### config.mk
export PLATFORM = ihp-sg13g2
export DESIGN_NAME = adc_multi_avg
export DESIGN_NICKNAME = d
export VERILOG_FILES = /design/src/rtl/adc_multi_avg.sv
export SDC_FILE = /design/constraint.sdc
export NUM_CORES = 1
export LEC_CHECK = 0
export BUFFER_PORTS_ARGS = -buffer_cell sg13g2_buf_2
export CAP_MARGIN = 20
export CORE_ASPECT_RATIO = 1.75
export CORE_MARGIN = 22
export CORE_UTILIZATION = 35
export CTS_BUF_LIST = sg13g2_buf_8
export DETAILED_ROUTE_END_ITERATION = 10
export PLACE_DENSITY = 0.53
export REMOVE_ABC_BUFFERS = 1
export SLEW_MARGIN = 20
export SYNTH_ARGS = -nofsm -noshare
export SYNTH_HDL_FRONTEND = slang
export SYNTH_SLANG_ARGS = --single-unit
### constraint.sdc
create_clock -name clk -period 5.6 [get_ports clk]
set_input_delay 0.84 -clock clk [delete_from_list [all_inputs] [get_ports clk]]
set_output_delay 0.84 -clock clk [all_outputs]
set_load 0.05 [all_outputs]
### src/rtl/adc_multi_avg.sv
// Multi-channel averaging ADC reader: CNV/BUSY handshake, SPI frame capture, 2^log2_n frame averaging.
// Optional feature macro: ADC_MULTI_AVG_SIGNED_EN (two's complement samples and results).
module adc_multi_avg #(
  parameter int unsigned NUM_CH       = 2,
  parameter int unsigned CH_WIDTH     = 18,
  parameter int unsigned OUT_WIDTH    = 24,
  parameter int unsigned MAX_LOG2_N   = 10,
  parameter int unsigned ACC_WIDTH    = 28,
  parameter int unsigned SCK_DIV      = 2,
  parameter int unsigned CNV_CYCLES   = 2,
  parameter int unsigned BUSY_TIMEOUT = 255
) (
  input  logic                        clk,
  input  logic                        rst,
  input  logic                        start_cycle,
  input  logic                        sample_adc,
  input  logic [3:0]                  log2_n,
  output logic                        cnv,
  input  logic                        adc_busy,
  output logic                        sck,
  input  logic                        miso,
  output logic [NUM_CH*OUT_WIDTH-1:0] data_out,
  output logic                        complete,
  output logic                        error,
  output logic                        overrun,
  output logic                        active
);

  localparam int unsigned FRAME_W = NUM_CH * CH_WIDTH;
  localparam int unsigned BC_W    = $clog2(FRAME_W + 1);
  localparam int unsigned FC_W    = MAX_LOG2_N + 1;
  localparam int unsigned CNT_W   = 16;

  typedef enum logic [2:0] {
    IDLE, WAIT_TRIG, CNV, WAIT_BUSY, SHIFT, ACCUM, DONE, ERR
  } state_t;

  state_t                        state, state_d;
  logic [2:0]                    start_sync, samp_sync, busy_sync;
  logic                          start_rise, samp_rise, busy_fall;
  logic [CNT_W-1:0]              cnt, cnt_d;
  logic [BC_W-1:0]               bc, bc_d;
  logic                          sck_d;
  logic [FRAME_W-1:0]            shreg, shreg_d;
  logic [ACC_WIDTH-1:0]          acc [NUM_CH];
  logic [ACC_WIDTH-1:0]          acc_d [NUM_CH];
  logic [FC_W-1:0]               fcnt, fcnt_d, fc_target;
  logic [3:0]                    log2_q, log2_d;
  logic [NUM_CH*OUT_WIDTH-1:0]   data_d;
  logic                          overrun_d;

  function automatic logic [ACC_WIDTH-1:0] extend(input logic [CH_WIDTH-1:0] s);
`ifdef ADC_MULTI_AVG_SIGNED_EN
    return ACC_WIDTH'($signed(s));
`else
    return ACC_WIDTH'(s);
`endif
  endfunction

  function automatic logic [OUT_WIDTH-1:0] average(input logic [ACC_WIDTH-1:0] a,
                                                   input logic [3:0] sh);
`ifdef ADC_MULTI_AVG_SIGNED_EN
    return OUT_WIDTH'($signed(a) >>> sh);
`else
    return OUT_WIDTH'(a >> sh);
`endif
  endfunction

  // Edges come from the last two synchronised samples (bit 1 = synced, bit 2 = edge register)
  assign start_rise = start_sync[1] & ~start_sync[2];
  assign samp_rise  = samp_sync[1]  & ~samp_sync[2];
  assign busy_fall  = ~busy_sync[1] &  busy_sync[2];
  assign fc_target  = FC_W'(1) << log2_q;

  always_comb begin
    state_d   = state;
    cnt_d     = cnt;
    bc_d      = bc;
    sck_d     = sck;
    shreg_d   = shreg;
    acc_d     = acc;
    fcnt_d    = fcnt;
    log2_d    = log2_q;
    data_d    = data_out;
    overrun_d = overrun;

    if (samp_rise && active && (state != WAIT_TRIG)) overrun_d = 1'b1;

    case (state)
      IDLE: begin
        if (start_rise) begin
          log2_d    = (log2_n > 4'(MAX_LOG2_N)) ? 4'(MAX_LOG2_N) : log2_n;
          for (int k = 0; k < NUM_CH; k++) acc_d[k] = '0;
          fcnt_d    = '0;
          overrun_d = 1'b0;
          state_d   = WAIT_TRIG;
        end
      end
      WAIT_TRIG: begin
        if (samp_rise) begin
          cnt_d   = '0;
          state_d = CNV;
        end
      end
      CNV: begin
        if (cnt == CNT_W'(CNV_CYCLES - 1)) begin
          cnt_d   = '0;
          state_d = WAIT_BUSY;
        end else begin
          cnt_d = cnt + CNT_W'(1);
        end
      end
      WAIT_BUSY: begin
        // A fall coinciding with the last timeout cycle wins
        if (busy_fall) begin
          cnt_d   = '0;
          bc_d    = '0;
          sck_d   = 1'b0;
          state_d = SHIFT;
        end else if (cnt == CNT_W'(BUSY_TIMEOUT - 1)) begin
          state_d = ERR;
        end else begin
          cnt_d = cnt + CNT_W'(1);
        end
      end
      SHIFT: begin
        if (bc == BC_W'(FRAME_W)) begin
          state_d = ACCUM;
        end else if (cnt == CNT_W'(SCK_DIV - 1)) begin
          cnt_d = '0;
          if (!sck) begin
            sck_d   = 1'b1;
            shreg_d = {shreg[FRAME_W-2:0], miso};
          end else begin
            sck_d = 1'b0;
            bc_d  = bc + BC_W'(1);
          end
        end else begin
          cnt_d = cnt + CNT_W'(1);
        end
      end
      ACCUM: begin
        for (int k = 0; k < NUM_CH; k++)
          acc_d[k] = acc[k] + extend(shreg[(NUM_CH-1-k)*CH_WIDTH +: CH_WIDTH]);
        fcnt_d = fcnt + FC_W'(1);
        if (fcnt_d == fc_target) begin
          for (int k = 0; k < NUM_CH; k++)
            data_d[k*OUT_WIDTH +: OUT_WIDTH] = average(acc_d[k], log2_q);
          state_d = DONE;
        end else begin
          state_d = WAIT_TRIG;
        end
      end
      DONE: state_d = IDLE;
      ERR: begin
        for (int k = 0; k < NUM_CH; k++) acc_d[k] = '0;
        state_d = IDLE;
      end
      default: state_d = IDLE;
    endcase
  end

  always_ff @(posedge clk or negedge rst) begin
    if (!rst) begin
      start_sync <= '0;
      samp_sync  <= '0;
      busy_sync  <= '0;
      state      <= IDLE;
      cnt        <= '0;
      bc         <= '0;
      sck        <= 1'b0;
      shreg      <= '0;
      for (int k = 0; k < NUM_CH; k++) acc[k] <= '0;
      fcnt       <= '0;
      log2_q     <= '0;
      data_out   <= '0;
      cnv        <= 1'b0;
      complete   <= 1'b0;
      error      <= 1'b0;
      overrun    <= 1'b0;
      active     <= 1'b0;
    end else begin
      start_sync <= {start_sync[1:0], start_cycle};
      samp_sync  <= {samp_sync[1:0], sample_adc};
      busy_sync  <= {busy_sync[1:0], adc_busy};
      state      <= state_d;
      cnt        <= cnt_d;
      bc         <= bc_d;
      sck        <= sck_d;
      shreg      <= shreg_d;
      acc        <= acc_d;
      fcnt       <= fcnt_d;
      log2_q     <= log2_d;
      data_out   <= data_d;
      cnv        <= (state_d == CNV);
      complete   <= (state_d == DONE);
      error      <= (state_d == ERR);
      overrun    <= overrun_d;
      active     <= (state_d != IDLE);
    end
  end

endmodule

### ihp-sg13g2_excerpts/config.mk
# Excerpt of ihp-sg13g2/config.mk
# A value set with ?= is a default, which the design's own settings replace.
export DONT_USE_CELLS += \
sg13g2_lgcp_1 \
sg13g2_sighold \
sg13g2_slgcp_1 \
sg13g2_dfrbp_2
export IO_PLACER_V ?= Metal2
export IO_PLACER_H ?= Metal3
export CORE_MARGIN ?= 17.5
export PLACE_DENSITY ?= 0.65
export MIN_ROUTING_LAYER    ?= Metal2
export MAX_ROUTING_LAYER    ?= Metal5
### ihp-sg13g2_excerpts/tech.lef
# Excerpt of ihp-sg13g2/lef/sg13g2_tech.lef
LAYER Metal2
  TYPE ROUTING ;
  DIRECTION VERTICAL ;
  PITCH 0.48 ;
  WIDTH 0.20 ;
END Metal2
LAYER Metal3
  TYPE ROUTING ;
  DIRECTION HORIZONTAL ;
  PITCH 0.42 ;
  WIDTH 0.20 ;
END Metal3
LAYER Metal4
  TYPE ROUTING ;
  DIRECTION VERTICAL ;
  PITCH 0.48 ;
  WIDTH 0.20 ;
END Metal4
LAYER Metal5
  TYPE ROUTING ;
  DIRECTION HORIZONTAL ;
  PITCH 0.42 ;
  WIDTH 0.20 ;
END Metal5
# Excerpt of ihp-sg13g2/lef/sg13g2_stdcell.lef
SITE CoreSite
  CLASS CORE ;
  SIZE 0.48 BY 3.78 ;
END CoreSite
### ihp-sg13g2_excerpts/setRC.tcl
# Excerpt of ihp-sg13g2/setRC.tcl
# kohm/um and pF/um, for estimates until the routed wires are extracted.
set_layer_rc -layer Metal2 -resistance 2.53519E-03 -capacitance 1.69121E-04
set_layer_rc -layer Metal3 -resistance 1.54329E-03 -capacitance 1.82832E-04
set_layer_rc -layer Metal4 -resistance 6.31424E-04 -capacitance 1.66454E-04
set_layer_rc -layer Metal5 -resistance 6.84051E-04 -capacitance 8.57431E-05
set_wire_rc -signal -resistance 2.07259E-03 -capacitance 1.73072E-04
set_wire_rc -clock -resistance 2.48603E-03 -capacitance 1.44812E-04
### ihp-sg13g2_excerpts/cells.lib
/* Parts of the Liberty data used for synthesis and timing (excerpt, values as in the source). It
   holds, for a selection of cell families, the type with the most total area after synthesis (run
   1). It also covers part of the worst setup path after synthesis (run 1). Delay tables are given
   for some arcs of that path, cut to the rows and columns near its slews and loads. Where several
   tables fit an arc's edges, the slowest sets its delay; tables that set no delay on this path are
   left out. Further tables are examples, with their first few index points only. Other cells,
   attributes and tables are omitted. */
/* ihp-sg13g2/lib/sg13g2_stdcell_typ_1p20V_25C.lib */
library (sg13g2_stdcell_typ_1p20V_25C) {
  delay_model : table_lookup;
  capacitive_load_unit (1,pf);
  leakage_power_unit : "1pW";
  time_unit : "1ns";
  voltage_unit : "1V";
  nom_temperature : 25;
  nom_voltage : 1.2;
  operating_conditions (sg13g2_stdcell_typ_1p20V_25C) {
    process : 1;
    temperature : 25;
    voltage : 1.2;
  }
  lu_table_template (TIMING_DELAY_7x7ds1) {
    variable_1 : input_net_transition;
    variable_2 : total_output_net_capacitance;
  }
  power_lut_template (passive_POWER_7x1ds1) {
    variable_1 : input_transition_time;
  }
  cell (sg13g2_a21o_1) {
    area : 12.7008;
    pin (X) {
      direction : "output";
      function : "((A1*A2)+B1)";
      max_capacitance : 0.3;
      timing () {
        related_pin : "A1";
        timing_sense : positive_unate;
        timing_type : combinational;
        when : "!B1";
        cell_fall (TIMING_DELAY_7x7ds1) {
          index_1 ("0.0186, 0.0966, 0.174");
          index_2 ("0.001, 0.0234");
          values ( \
            "0.0920313, 0.15567", \
            "0.121914, 0.18623", \
            "0.142003, 0.208081" \
          );
        }
      }
    }
    pin (A1) {
      direction : "input";
      capacitance : 0.00271758;
    }
    pin (A2) {
      direction : "input";
      capacitance : 0.00280734;
    }
    pin (B1) {
      direction : "input";
      capacitance : 0.00263163;
    }
  }
  cell (sg13g2_and2_1) {
    area : 9.072;
    pin (X) {
      direction : "output";
      function : "(A*B)";
      max_capacitance : 0.3;
      timing () {
        related_pin : "B";
        timing_sense : positive_unate;
        timing_type : combinational;
        cell_fall (TIMING_DELAY_7x7ds1) {
          index_1 ("0.0186, 0.0966");
          index_2 ("0.001, 0.0234");
          values ( \
            "0.0614448, 0.117965", \
            "0.0973659, 0.155017" \
          );
        }
      }
    }
    pin (A) {
      direction : "input";
      capacitance : 0.00254256;
    }
    pin (B) {
      direction : "input";
      capacitance : 0.00253612;
    }
  }
  cell (sg13g2_buf_2) {
    area : 9.072;
    pin (X) {
      direction : "output";
      function : "A";
      max_capacitance : 0.6;
      timing () {
        related_pin : "A";
        timing_sense : positive_unate;
        timing_type : combinational;
        cell_rise (TIMING_DELAY_7x7ds1) {
          index_1 ("0.0966, 0.174");
          index_2 ("0.001, 0.0468");
          values ( \
            "0.0935084, 0.164723", \
            "0.117733, 0.190429" \
          );
        }
      }
    }
    pin (A) {
      direction : "input";
      capacitance : 0.00261926;
    }
  }
  cell (sg13g2_dfrbpq_1) {
    area : 48.9888;
    cell_leakage_power : 510.516;
    pin (Q) {
      direction : "output";
      function : "IQ";
      max_capacitance : 0.3;
      timing () {
        related_pin : "CLK";
        timing_sense : non_unate;
        timing_type : rising_edge;
        cell_fall (TIMING_DELAY_7x7ds1) {
          index_1 ("0.0186, 0.0966");
          index_2 ("0.001, 0.0234");
          values ( \
            "0.154285, 0.209118", \
            "0.191894, 0.246853" \
          );
        }
      }
    }
    pin (CLK) {
      direction : "input";
      capacitance : 0.00276968;
      internal_power () {
        rise_power (passive_POWER_7x1ds1) {
          index_1 ("0.0186, 0.0966");
          values ( \
            "0.0110468, 0.0106605" \
          );
        }
      }
    }
    pin (D) {
      direction : "input";
      capacitance : 0.00141962;
    }
    pin (RESET_B) {
      direction : "input";
      capacitance : 0.00508666;
    }
    ff (IQ,IQN) {
      clear : "RESET_B'";
      clocked_on : "CLK";
      next_state : "D";
    }
  }
  cell (sg13g2_inv_1) {
    area : 5.4432;
    pin (Y) {
      direction : "output";
      function : "!(A)";
      max_capacitance : 0.3;
      timing () {
        related_pin : "A";
        timing_sense : negative_unate;
        timing_type : combinational;
        cell_fall (TIMING_DELAY_7x7ds1) {
          index_1 ("0.0186, 0.0966, 0.174");
          index_2 ("0.001, 0.0234");
          values ( \
            "0.0198838, 0.0721482", \
            "0.0396842, 0.11785", \
            "0.0504068, 0.151895" \
          );
        }
      }
    }
    pin (A) {
      direction : "input";
      capacitance : 0.00286745;
    }
  }
  cell (sg13g2_mux2_1) {
    area : 18.144;
    cell_leakage_power : 246.339;
    pin (X) {
      direction : "output";
      function : "(!S*A0)+(S*A1)";
      max_capacitance : 0.3;
    }
    pin (A0) {
      direction : "input";
      capacitance : 0.00278055;
    }
    pin (A1) {
      direction : "input";
      capacitance : 0.00288461;
    }
    pin (S) {
      direction : "input";
      capacitance : 0.00505031;
    }
  }
  cell (sg13g2_nand2_1) {
    area : 7.2576;
    cell_leakage_power : 81.2456;
    pin (Y) {
      direction : "output";
      function : "!(A*B)";
      max_capacitance : 0.3;
    }
    pin (A) {
      direction : "input";
      capacitance : 0.00288593;
    }
    pin (B) {
      direction : "input";
      capacitance : 0.00297812;
    }
  }
  cell (sg13g2_nor2_1) {
    area : 7.2576;
    cell_leakage_power : 82.9235;
    pin (Y) {
      direction : "output";
      function : "!(A+B)";
      max_capacitance : 0.3;
    }
    pin (A) {
      direction : "input";
      capacitance : 0.00304068;
    }
    pin (B) {
      direction : "input";
      capacitance : 0.00291906;
    }
  }
  cell (sg13g2_o21ai_1) {
    area : 9.072;
    cell_leakage_power : 126.64;
    pin (Y) {
      direction : "output";
      function : "!((A1+A2)*B1)";
      max_capacitance : 0.3;
      timing () {
        related_pin : "A1";
        timing_sense : negative_unate;
        timing_type : combinational;
        cell_fall (TIMING_DELAY_7x7ds1) {
          index_1 ("0.0186, 0.0966");
          index_2 ("0.001, 0.0234");
          values ( \
            "0.0463427, 0.141384", \
            "0.0732122, 0.176555" \
          );
        }
      }
    }
    pin (A1) {
      direction : "input";
      capacitance : 0.00337155;
    }
    pin (A2) {
      direction : "input";
      capacitance : 0.0033406;
    }
    pin (B1) {
      direction : "input";
      capacitance : 0.00320963;
    }
  }
}
After elaboration in Yosys (flattened, before gate mapping)
Index checks and enable logic that the tools add are counted.

Flip-flop bits (word level): 195.

Reductions and logical operators: 17. Shift-type cells: 3. Bitwise logic cells: 8. Add/subtract/negate cells: 5. Equal/unequal tests: 22. Mux-type cells: 32. Magnitude comparators: 1.

Operators by type and width (number): one-hot mux 56 bit (3 select lines) (1); 2-to-1 mux 16 bit (5); one-hot mux 16 bit (4 select lines) (1); adder 28 x 18 -> 28 bit (2); 2-to-1 mux 56 bit (1); right shift 28 x 4 -> 24 bit (2); 2-to-1 mux 6 bit (4); one-hot mux 11 bit (2 select lines) (1); 2-to-1 mux 3 bit (7); one-hot mux 3 bit (7 select lines) (1); equality test 3 bit (second input constant) (6); adder 16 x 1 -> 16 bit (second input constant) (1); equality test 16 x 1 -> 1 bit (second input constant) (1); equality test 16 x 8 -> 1 bit (second input constant) (1); inequality test 2 bit (second input constant) (6); one-hot mux 6 bit (2 select lines) (1); AND reduction 4 bit (3); adder 11 x 1 -> 11 bit (second input constant) (1); equality test 11 bit (1); 2-to-1 mux 11 bit (1); left shift 1 x 4 -> 11 bit (first input constant) (1); equality test 3 x 2 -> 1 bit (second input constant) (3); AND reduction 2 bit (4); 2-to-1 mux 1 bit (7); 17 further kinds (26).

Depth between registers and ports, before layout
Gate-level depths: netlist (run 1).

Word-level depth: 7. Depth in mapped cells: 19. Mapped depth without buffers: 13.

Least setup slack after synthesis (run 1)
Ideal clock, no wire load.

Kind: register to register. From: register acc[28] (netlist name). To: register data_out[18]. Clock period less this slack: 2.285 ns. Cell stages (with the launch flop): 19. Arrival time: 2.165 ns. Path slack: 3.315 ns. Library setup time: 0.121 ns. Buffers on the path: 7. Cell sequence: dfrbpq_1 buf_8 and2_1 buf_8 a21o_2 a21o_1 buf_8 a221oi_1 buf_2 o21ai_1 a221oi_1 buf_4 buf_16 mux2_1 or2_1 buf_1 mux4_1 a221oi_1 inv_1.

Cells in the longest elaborated chain, start to end: 2.

RTL lines: start: declaration (RTL line 45) `logic [ACC_WIDTH-1:0] acc [NUM_CH];`; start signal: assignment (RTL line 191) `acc <= acc_d;`; adder 28 x 18 -> 28 bit (RTL line 144) `acc_d[k] = acc[k] + extend(shreg[(NUM_CH-1-k)*CH_WIDTH +: CH_WIDTH]);`; right shift 28 x 4 -> 24 bit (RTL line 65) `return OUT_WIDTH'(a >> sh);`; end signal: assignment (RTL line 194) `data_out <= data_d;`; end: declaration (RTL line 22) `output logic [NUM_CH*OUT_WIDTH-1:0] data_out,`.

No other way between the ends. A chain may end at the register's enable or synchronous reset.

Worst setup path in the final report (run 1)
From: register shreg[18]. To: register data_out[11].

Cells in the longest elaborated chain, start to end: 2.

RTL lines: start: declaration (RTL line 44) `logic [FRAME_W-1:0] shreg, shreg_d;`; start signal: assignment (RTL line 190) `shreg <= shreg_d;`; adder 28 x 18 -> 28 bit (RTL line 144); right shift 28 x 4 -> 24 bit (RTL line 65).

No other way between the ends.

Use of the excerpt's cells after synthesis (run 1)
Instances and area: dfrbpq_1 (number 195, total area 9552.8 um2); o21ai_1 (number 240, total area 2177.3 um2); nand2_1 (number 222, total area 1611.2 um2); nor2_1 (number 207, total area 1502.3 um2); mux2_1 (number 73, total area 1324.5 um2); buf_2 (number 70, total area 635.0 um2); and2_1 (number 67, total area 607.8 um2); a21o_1 (number 47, total area 596.9 um2); inv_1 (number 79, total area 430.0 um2); other types (31) (number 939, total area 10617.9 um2); all cells (number 2139, total area 29055.9 um2).

Slew, load and delay along the worst setup path after synthesis (run 1)
Ideal clock, no wire load.

Kind: register to register. Launch clock arrival: 0.0000 ns.

Arc by arc: dfrbpq_1 (pins CLK->Q, transitions rise->fall, slew at the input 0.0000 ns, fanout 1, load capacitance 0.0084 pF, arc delay 0.1635 ns); buf_8 (pins A->X, transitions fall->fall, slew at the input 0.0358 ns, fanout 6, load capacitance 0.0176 pF, arc delay 0.0771 ns); and2_1 (pins B->X, transitions fall->fall, slew at the input 0.0228 ns, fanout 1, load capacitance 0.0084 pF, arc delay 0.0821 ns); buf_8 (pins A->X, transitions fall->fall, slew at the input 0.0370 ns, fanout 6, load capacitance 0.0186 pF, arc delay 0.0780 ns); a21o_2 (pins A2->X, transitions fall->fall, slew at the input 0.0232 ns, fanout 2, load capacitance 0.0058 pF, arc delay 0.1358 ns); a21o_1 (pins A1->X, transitions fall->fall, slew at the input 0.0356 ns, fanout 1, load capacitance 0.0084 pF, arc delay 0.1197 ns); buf_8 (pins A->X, transitions fall->fall, slew at the input 0.0433 ns, fanout 8, load capacitance 0.0258 pF, arc delay 0.0836 ns); a221oi_1 (pins B1->Y, transitions fall->rise, slew at the input 0.0260 ns, fanout 1, load capacitance 0.0027 pF, arc delay 0.1129 ns); buf_2 (pins A->X, transitions rise->rise, slew at the input 0.1036 ns, fanout 3, load capacitance 0.0151 pF, arc delay 0.1177 ns); o21ai_1 (pins A1->Y, transitions rise->fall, slew at the input 0.0454 ns, fanout 3, load capacitance 0.0083 pF, arc delay 0.0876 ns); a221oi_1 (pins A2->Y, transitions fall->rise, slew at the input 0.0700 ns, fanout 1, load capacitance 0.0039 pF, arc delay 0.1641 ns); buf_4 (pins A->X, transitions rise->rise, slew at the input 0.1184 ns, fanout 5, load capacitance 0.0391 pF, arc delay 0.1528 ns); buf_16 (pins A->X, transitions rise->rise, slew at the input 0.0585 ns, fanout 10, load capacitance 0.0424 pF, arc delay 0.0835 ns); mux2_1 (pins S->X, transitions rise->fall, slew at the input 0.0263 ns, fanout 1, load capacitance 0.0025 pF, arc delay 0.1462 ns); or2_1 (pins A->X, transitions fall->fall, slew at the input 0.0343 ns, fanout 1, load capacitance 0.0022 pF, arc delay 0.1022 ns); buf_1 (pins A->X, transitions fall->fall, slew at the input 0.0261 ns, fanout 5, load capacitance 0.0143 pF, arc delay 0.0887 ns); mux4_1 (pins A1->X, transitions fall->fall, slew at the input 0.0533 ns, fanout 1, load capacitance 0.0030 pF, arc delay 0.1823 ns); a221oi_1 (pins A2->Y, transitions fall->rise, slew at the input 0.0398 ns, fanout 1, load capacitance 0.0029 pF, arc delay 0.1440 ns); inv_1 (pins A->Y, transitions rise->fall, slew at the input 0.1074 ns, fanout 1, load capacitance 0.0014 pF, arc delay 0.0427 ns).

Arrival time: 2.1645 ns. Data required time: 5.4794 ns. Path slack: 3.3149 ns.

==> results of run 1 <==
-- path summary, 6_finish.rpt --
check	from	endpoint	slack, ns	cells past startpoint
setup / recovery	shreg[18]$_DFFE_PN0P_	data_out[11]$_DFFE_PN0P_	2.50	14
hold / removal	busy_sync[0]$_DFF_PN0_	busy_sync[1]$_DFF_PN0_	0.20	0
setup reg to reg	shreg[18]$_DFFE_PN0P_	data_out[11]$_DFFE_PN0P_	2.50	14
hold reg to reg	busy_sync[0]$_DFF_PN0_	busy_sync[1]$_DFF_PN0_	0.20	0
max in group asynchronous	rst	data_out[1]$_DFFE_PN0P_	3.54	6
min in group asynchronous	rst	acc[20]$_DFFE_PN0P_	0.80	1
-- sequential cells by signal (all words and copies together), names as in the netlist, 3 cells and up --
signal      count
bc              6
cnt            16
samp_sync       3
busy_sync       3
state           3
data_out       48
start_sync      3
fcnt           11
acc            56
shreg          36
log2_q          4
-- power by group through the flow --
stage               sequential, uW  clock [uW]  combinational [uW]
floorplan                     2180           0                 949
global placement              2070           0                1520
detailed placement            2070           0                1530
CTS                           2050        1090                1540
global route                  2060        1140                1690
finish                        2050        1070                1550
-- synthesized netlist by cell type (all sizes together) --
library cell,n
and4,10
or3,19
nand3b,17
a221oi,49
mux4,13
nand2,224
nor3,72
nand3,62
mux2,73
inv,81
and3,12
a21o,48
nor2,213
xor2,39
dfrbpq,195
or2,20
a21oi,143
nor4,34
nand2b,29
or4,12
nor2b,18
a22oi,46
o21ai,240
and2,67
nand4,40
buf,286
xnor2,77
-- critical path: stages (launching register included) --
cell,delay (ns)
dfrbpq_1,0.22
and2_1,0.15
a21o_2,0.17
a21o_1,0.20
a221oi_1,0.32
o21ai_1,0.18
a221oi_1,0.44
buf_1,0.27
buf_1,0.22
mux2_1,0.20
nor2_1,0.14
mux2_1,0.15
mux2_1,0.12
nor3_1,0.05
or3_1,0.15
-- cell families after synthesis --
group	share of synthesized area (%)
multiplexers	6.26
flip-flops	32.9
AND/OR/NAND/NOR	25.7
AO/OA/AOI/OAI	18.3
XOR/XNOR	5.79
buffers and inverters	11.1
-- layer usage --
layer | vias up | wire length, um
Metal1 | 7546 | -
Metal2 | 7271 | 37700
Metal3 | 636 | 27600
Metal4 | 6 | 3930
Metal5 | - | 14
-- final cells by class --
cell class,count,area [um^2]
fill,5454,52800
multi-input combinational,1577,16300
sequential,195,9550
timing repair buffer,260,2000
clock buffer,49,1160
inverter,81,445
clock inverter,3,16.3
-- through the flow --
stage	utilization (%)	hold WS [ns]	setup WS [ns]	power, uW	instance area, um^2
2_1_floorplan	-	0.184	1.06	3130	26300
3_3_place_gp	34.4	0.190	2.58	3590	28300
3_5_place_dp	34.4	0.187	2.51	3600	28300
4_1_cts	35.8	0.200	2.50	4680	29400
5_1_grt	35.8	0.201	2.20	4890	29400
6_report	35.8	0.196	2.50	4670	29400
==> results_dict.tcl, run 1 <==
set metrics [dict create \
    cts_root_buffer "buf_8" \
    end_kind "flip-flop" \
    grt_use_metal3_pct 11.3 \
    wl_mm 69.3 \
    crit_path_start_kind "flip-flop" \
    gp_congestion 0.508 \
    arrival_ns 3.30 \
    cp_max_fo 8 \
    yosys-top-cells-area "dfrbpq_1 (33%), o21ai_1 (7.5%), nand2_1 (5.5%)" \
    hpwl_mm 54.8 \
    cts_sinks 195 \
    via_per_inst 7.14 \
    grt_start_max_net_pins 17 \
    yosys.area.top_type_share_pct 32.9 \
    synth_top_cell_by_area "dfrbpq_1" \
    ys_ff_latch 195 \
    die_h_um 425 \
    drv_fanout 1 \
    clock_path_buffers 3 \
    required_ns 5.80 \
    power.share.combinational_pct 33.2 \
    fmax_ghz 0.323 \
    drv_slew 0 \
    n_tap_cell 0 \
    violations "fanout limit" \
    clockPowerShare_pct 22.9 \
    clk_latency_ns 0.33 \
    io_buffers 63 \
    io_pins 64 \
    final-setup-viol-count 0 \
    antenna_found_initial 0 \
    power.switching_uw 1460 \
    max-slew-margin-rel_pct 75.2 \
    finalSetupTns_ns 0 \
    period_minus_slack_ns 3.10 \
    placementRows 100 \
    cts-resized-gates 0 \
    final_cell_mix "o21ai_1 (240), nand2_1 (222), nor2_1 (207)" \
    htreeDepth 5 \
    postRouteAntennaNets 0 \
    wl_per_cell_um 32.0 \
    ir_drop_mv 3.55 \
    overflow 0 \
    start_util_pct 35.4 \
    stdcell_count 2165 \
    antenna_cells 0 \
    finalHoldViolCount 0 \
    vias 15459 \
    cts_tree "done" \
    p_leak_uw 3.39 \
    grt.busiest_layer "Metal2" \
    grt_pass1_wl_mm 105 \
    cts_setup_buffers 0 \
    synth_area_um2 29100 \
    drive_above_1_share_pct 6.37 \
    gr-usage-metal2_pct 22.2 \
    grt_pass1_vias 14548 \
    dieArea_um2 111000 \
    switching_share_pct 31.3 \
    final_common_cell "o21ai_1" \
    die_w_um 262 \
    area_growth_pct 1.32 \
    nNetsFinal 2174 \
    grt_setup_unrepaired "no" \
    period_share_pct 55.4 \
    use_metal4_pct 0.119 \
    skew_ns 0.0150 \
    p_int_uw 3210 \
    criticalPathCategory "flip-flop to flip-flop" \
    synth_warnings 1 \
    worstMarginPinSlew_ns 0.622 \
    drtPass1Iterations 5 \
    status "complete, but fails checks" \
    groute.usage.overall_pct 8.13 \
    p_per_area_nw_per_um2 159 \
    holdBufCountCts 0 \
    core_area_um2 82200 \
    power_frac_seq_pct 43.9 \
    drt_iter0_markers 1122 \
    place_inst 2113 \
    yosysSeqAreaShare_pct 32.9 \
    drc 0 \
    yosysUniqueCellTypes 40 \
    avgSynthCellArea_um2 13.6 \
    max_cap_violations 0 \
    syn-instance-count 2139 \
    numCtsBuffers 49 \
    hold_path.class "flip-flop to flip-flop" \
    clkSlewWorstSetupHoldPaths_ns 0.03 \
]
Note: power is estimated with default switching activity, not from simulation.
==> run 2: changes to the inputs <==
==> constraint.sdc (replaced) <==
create_clock -name clk -period 2.9 [get_ports clk]
set_input_delay 0.435 -clock clk [delete_from_list [all_inputs] [get_ports clk]]
set_output_delay 0.435 -clock clk [all_outputs]
set_load 0.05 [all_outputs]
==> results_dict.tcl, run 2 (synthesis results as in run 1) <==
set metrics [dict create \
    gp_congestion 0.516 \
    crit_family "compound AO/OA/AOI/OAI gates" \
    grt_pass1_wl_mm 107 \
    p_int_uw 6220 \
    holdBufCountCts 0 \
    grt_setup_unrepaired "no" \
    n_tap_cell 0 \
    wl_per_cell_um 31.8 \
    die_w_um 262 \
    period_minus_slack_ns 2.65 \
    core_area_um2 82200 \
    regMostFlops "acc" \
    r2r-start "shreg[18]$_DFFE_PN0P_" \
    clock_path_buffers 3 \
    start_util_pct 35.4 \
    end_kind "flip-flop" \
    grt_start_max_net_pins 17 \
    rr_worst_depth 15 \
    status "complete, but fails checks" \
    cp_max_fo 8 \
    period_share_pct 91.4 \
    dieArea_um2 111000 \
    drv_slew 0 \
    switching_share_pct 31.5 \
    drtPass1Iterations 5 \
    cpPeakStageDelay_ns 0.23 \
    drive_above_1_share_pct 6.97 \
    rrSetupSlack_ns 0.25 \
    reg_top3 "acc x56, data_out x48, shreg x36" \
    crit_path_start_kind "flip-flop" \
    required_ns 3.10 \
    cpMaxStageDelayCell "dfrbpq_1" \
    largest_reg_flops 56 \
    antenna_cells 0 \
    area_growth_pct 2.65 \
    worstMarginPinSlew_ns 0.626 \
    drt_iter0_markers 993 \
    crit_buf_inv 3 \
    max-slew-margin-rel_pct 75.0 \
    groute.usage.overall_pct 8.26 \
    p_per_area_nw_per_um2 305 \
    hpwl_mm 55.9 \
    clockPowerShare_pct 22.9 \
    numCtsBuffers 49 \
    worstReg2RegEnd "data_out[14]$_DFFE_PN0P_" \
    max_cap_violations 0 \
    arrival_ns 2.85 \
    die_h_um 425 \
    criticalPathCategory "flip-flop to flip-flop" \
    via_per_inst 7.09 \
    crit_chain "and2_1, a21o_2, a21o_2, a221oi_1, o21ai_1, a221oi_1, buf_4, buf_1, buf_1, o21ai_1, and4_1, nand2b_1, nand3_1, a221oi_1, a21oi_1" \
    nNetsFinal 2218 \
    drv_fanout 1 \
    p_leak_uw 3.37 \
    violations "fanout limit" \
    final_cell_mix "o21ai_1 (240), buf_1 (227), nand2_1 (222)" \
    drc 0 \
    cp_num_cells 15 \
    power.switching_uw 2870 \
    final_common_cell "o21ai_1" \
    antenna_found_initial 0 \
    finalHoldViolCount 0 \
    ir_drop_mv 6.10 \
    io_pins 64 \
    grt_pass1_vias 14854 \
    clk_latency_ns 0.33 \
    io_buffers 63 \
    vias 15655 \
    htreeDepth 5 \
    power.share.combinational_pct 33.6 \
    wl_mm 70.1 \
    cts_sinks 195 \
    cts_tree "done" \
    fmax_ghz 0.377 \
    power_frac_seq_pct 43.5 \
    fin_hold_ws_ns 0.197 \
    cts_root_buffer "buf_8" \
    overflow 0 \
    skew_ns 0.0142 \
    cp-endpoint "data_out[14]$_DFFE_PN0P_" \
    postRouteAntennaNets 0 \
    path_common_cell "a221oi_1" \
    placementRows 100 \
    hold_path.class "input port to flip-flop" \
    fin_util_pct 36.3 \
    cp-startpoint "shreg[18]$_DFFE_PN0P_" \
    final-setup-viol-count 0 \
    clkSlewWorstSetupHoldPaths_ns 0.03 \
]
run 2: changes by cell type in the layout (fill, tap and decap cells not counted), sizes merged:
cell  previous run  this run
buf            309       353
run 2: layout make-up:
type,instances,area [um^2]
Sequential cell,195,9550
Multi-Input combinational cell,1577,16300
Timing Repair Buffer,304,2380
Clock buffer,49,1160
Inverter,81,445
Clock inverter,3,16.3
Fill cell,5442,52400
run 2: power by group through the flow:
stage	registers (uW)	clock network, uW	logic [uW]
3_5_place_dp	3990	0	3020
2_1_floorplan	4220	0	1830
3_3_place_gp	3990	0	2990
4_1_cts	3960	2120	3040
5_1_grt	3970	2210	3350
6_report	3960	2080	3060
run 2: worst min path at each step:
| stage | slack [ns] | startpoint | endpoint | cells after the start |
|---|---|---|---|---|
| 2_1_floorplan | 0.18 | busy_sync[0]$_DFF_PN0_ | busy_sync[1]$_DFF_PN0_ | 0 |
| 3_3_place_gp | 0.19 | samp_sync[0]$_DFF_PN0_ | samp_sync[1]$_DFF_PN0_ | 0 |
| 3_5_place_dp | 0.19 | busy_sync[0]$_DFF_PN0_ | busy_sync[1]$_DFF_PN0_ | 0 |
| 4_1_cts | 0.14 | adc_busy | busy_sync[0]$_DFF_PN0_ | 1 |
| 5_1_grt | 0.13 | start_cycle | start_sync[0]$_DFF_PN0_ | 1 |
| 6_report | 0.20 | start_cycle | start_sync[0]$_DFF_PN0_ | 1 |
run 2: stage by stage:
stage | instances | worst slack, ns | TNS [ns] | cell area, um^2 | power [uW]
3_3_place_gp | 2156 | 0.215 | 0 | 28600 | 6990
3_5_place_dp | 2156 | 0.172 | 0 | 28600 | 7010
2_1_floorplan | 1853 | -1.64 | -73.41 | 26300 | 6050
6_report | 2209 | 0.249 | 0 | 29800 | 9100
5_1_grt | 2209 | 0.00269 | 0 | 29800 | 9540
4_1_cts | 2208 | 0.160 | 0 | 29800 | 9110
run 2: per-layer routing:
metal | vias to the layer above | routed length, um | track usage, %
Metal3 | 648 | 27100 | 11.2
Metal5 | - | 38 | 0
Metal1 | 7631 | - | -
Metal2 | 7366 | 38800 | 22.8
Metal4 | 10 | 4160 | 0.385
run 2: worst register-to-register path: stages, from the launching register on:
cell      delay [ns]
dfrbpq_1        0.23
and2_1          0.15
a21o_2          0.17
a21o_2          0.19
a221oi_1        0.23
o21ai_1         0.17
a221oi_1        0.20
buf_4           0.18
buf_1           0.16
buf_1           0.16
o21ai_1         0.11
and4_1          0.13
nand2b_1        0.04
nand3_1         0.15
a221oi_1        0.19
a21oi_1         0.06
run 2: repair_timing:
item,in CTS,in global routing
setup endpoints to repair,0,5
setup buffers,0,1
gates resized for setup,0,2
==> run 3: changes to the inputs <==
--- a/config.mk
+++ b/config.mk
@@ -12,6 +12,7 @@
 export CORE_UTILIZATION = 35
 export CTS_BUF_LIST = sg13g2_buf_8
 export DETAILED_ROUTE_END_ITERATION = 10
+export GPL_TIMING_DRIVEN = 0
 export PLACE_DENSITY = 0.53
 export REMOVE_ABC_BUFFERS = 1
 export SLEW_MARGIN = 20
==> results_dict.tcl, run 3 (synthesis results as in run 1) <==
set metrics [dict create \
    wl_mm 75.1 \
    wl_metal2_mm 37.9 \
    cts_sinks 195 \
    worstMarginPinSlew_ns 0.444 \
    antenna_cells 0 \
    dp_slack_ns -1.48 \
    drv_fanout 1 \
    dieArea_um2 111000 \
    final-setup-viol-count 0 \
    io_buffers 63 \
    grt_pass1_wl_mm 112 \
    regMostFlops "acc" \
    final_common_cell "o21ai_1" \
    grt_start_max_net_pins 17 \
    skew_ns 0.0107 \
    core_area_um2 82200 \
    via_per_inst 7.10 \
    hpwl_mm 57.8 \
    final_cell_mix "o21ai_1 (240), buf_1 (227), nand2_1 (218)" \
    crit_path_start_kind "flip-flop" \
    drc 0 \
    die_h_um 425 \
    criticalPathCategory "flip-flop to flip-flop" \
    cpMaxStageDelayCell "nand4_1" \
    path_common_cell "buf_2" \
    violations "fanout limit" \
    crit_chain "buf_1, a21oi_2, nor3_1, a21o_2, a221oi_1, buf_2, buf_1, nor4_1, a221oi_1, buf_2, buf_2, buf_1, a21oi_2, nand4_1, a221oi_1, buf_2, nor3_1, nor4_2, a21o_1" \
    fmax_ghz 0.363 \
    period_minus_slack_ns 2.75 \
    cts_root_buffer "buf_8" \
    clk_latency_ns 0.33 \
    cp_max_fo 7 \
    fin_area_um2 30500 \
    cpPeakStageDelay_ns 0.22 \
    p_leak_uw 3.34 \
    grt_pass1_vias 15096 \
    end_kind "flip-flop" \
    hold_path.class "flip-flop to flip-flop" \
    die_w_um 262 \
    ir_drop_mv 8.10 \
    seq_area_um2 9570 \
    dpl_cell_area_um2 28500 \
    multiInputGateArea_um2 16400 \
    reg_top3 "acc x56, data_out x48, shreg x36" \
    required_ns 3.10 \
    drtPass1Iterations 4 \
    antenna_found_initial 1 \
    r2r-start "shreg[18]$_DFFE_PN0P_" \
    cp-startpoint "shreg[18]$_DFFE_PN0P_" \
    period_share_pct 94.9 \
    max-slew-margin-rel_pct 82.3 \
    drt_iter0_markers 1109 \
    nNetsFinal 2258 \
    p_per_area_nw_per_um2 308 \
    area_growth_pct 4.81 \
    htreeDepth 5 \
    worst_slack_ns 0.149 \
    fin_util_pct 37.1 \
    numCtsBuffers 49 \
    power.total_uw 9370 \
    gp_congestion 0.501 \
    route.metal3.wl_mm 30.6 \
    arrival_ns 2.95 \
    wl_per_cell_um 33.4 \
    largest_reg_flops 56 \
    vias 15962 \
    drv_slew 0 \
    groute.usage.overall_pct 8.71 \
    n_tap_cell 0 \
    placementRows 100 \
    finalSetupTns_ns 0 \
    io_pins 64 \
    min_from "samp_sync[0]$_DFF_PN0_" \
    wl_metal4_mm 6.55 \
    finalHoldViolCount 0 \
    drive_above_1_share_pct 10.2 \
    holdBufCountCts 0 \
    status "complete, but fails checks" \
    max_cap_violations 0 \
    cts_tree "done" \
    clkSlewWorstSetupHoldPaths_ns 0.03 \
    fillers 5438 \
    grt_setup_unrepaired "yes" \
    clock_path_buffers 3 \
    postRouteAntennaNets 0 \
    overflow 0 \
    start_util_pct 35.4 \
]
## run 3: area by class of cell
class / instances / share of cell area (%)
multi-input cells: 1577 / 53.7
clock buffers: 49 / 3.80
repair buffers: 344 / 9.53
flip-flops and latches: 195 / 31.4
inverters: 81 / 1.48
clock inverters: 3 / 0.0536
## run 3: what timing repair did
item                       4_1_cts  5_1_grt
setup buffers                   22       29
gates cloned                     0        0
setup endpoints to repair       53       48
pin swaps                       16       24
gates resized for setup         59       51
## run 3: critical path, delay by kind of cell, from the launching register on
kind	cells	cell delay (ns)
compound gates	7	0.83
buf+inv	7	0.82
simple gates	5	0.75
flops	1	0.21
## run 3: power by group
part	internal, uW	switching [uW]
Clock	1240	827
Sequential	3860	101
Combinational	1230	2100
Total	6340	3030
## run 3: final timing paths
check | slack (ns) | end | cells past startpoint
setup / recovery | 0.15 | data_out[7]$_DFFE_PN0P_ | 19
max in group asynchronous | 1.44 | acc[40]$_DFFE_PN0P_ | 5
hold / removal | 0.20 | samp_sync[1]$_DFF_PN0_ | 0
hold reg to reg | 0.20 | samp_sync[1]$_DFF_PN0_ | 0
setup reg to reg | 0.15 | data_out[7]$_DFFE_PN0P_ | 19
min in group asynchronous | 0.57 | data_out[42]$_DFFE_PN0P_ | 2
## run 3: stage by stage
stage	cells	hold slack, ns
finish	2249	0.196
global route	2249	0.127
CTS	2222	0.147
detailed placement	2151	0.185
global placement	1916	0.191
floorplan	1853	0.184
## run 3: layer usage
metal | global-route usage [%] | up-vias | share of wire (%)
Metal1 | - | 7722 | -
Metal2 | 22.5 | 7495 | 50
Metal3 | 12.5 | 741 | 41
Metal4 | 0.932 | 4 | 8.7
Metal5 | 0 | - | 0.060
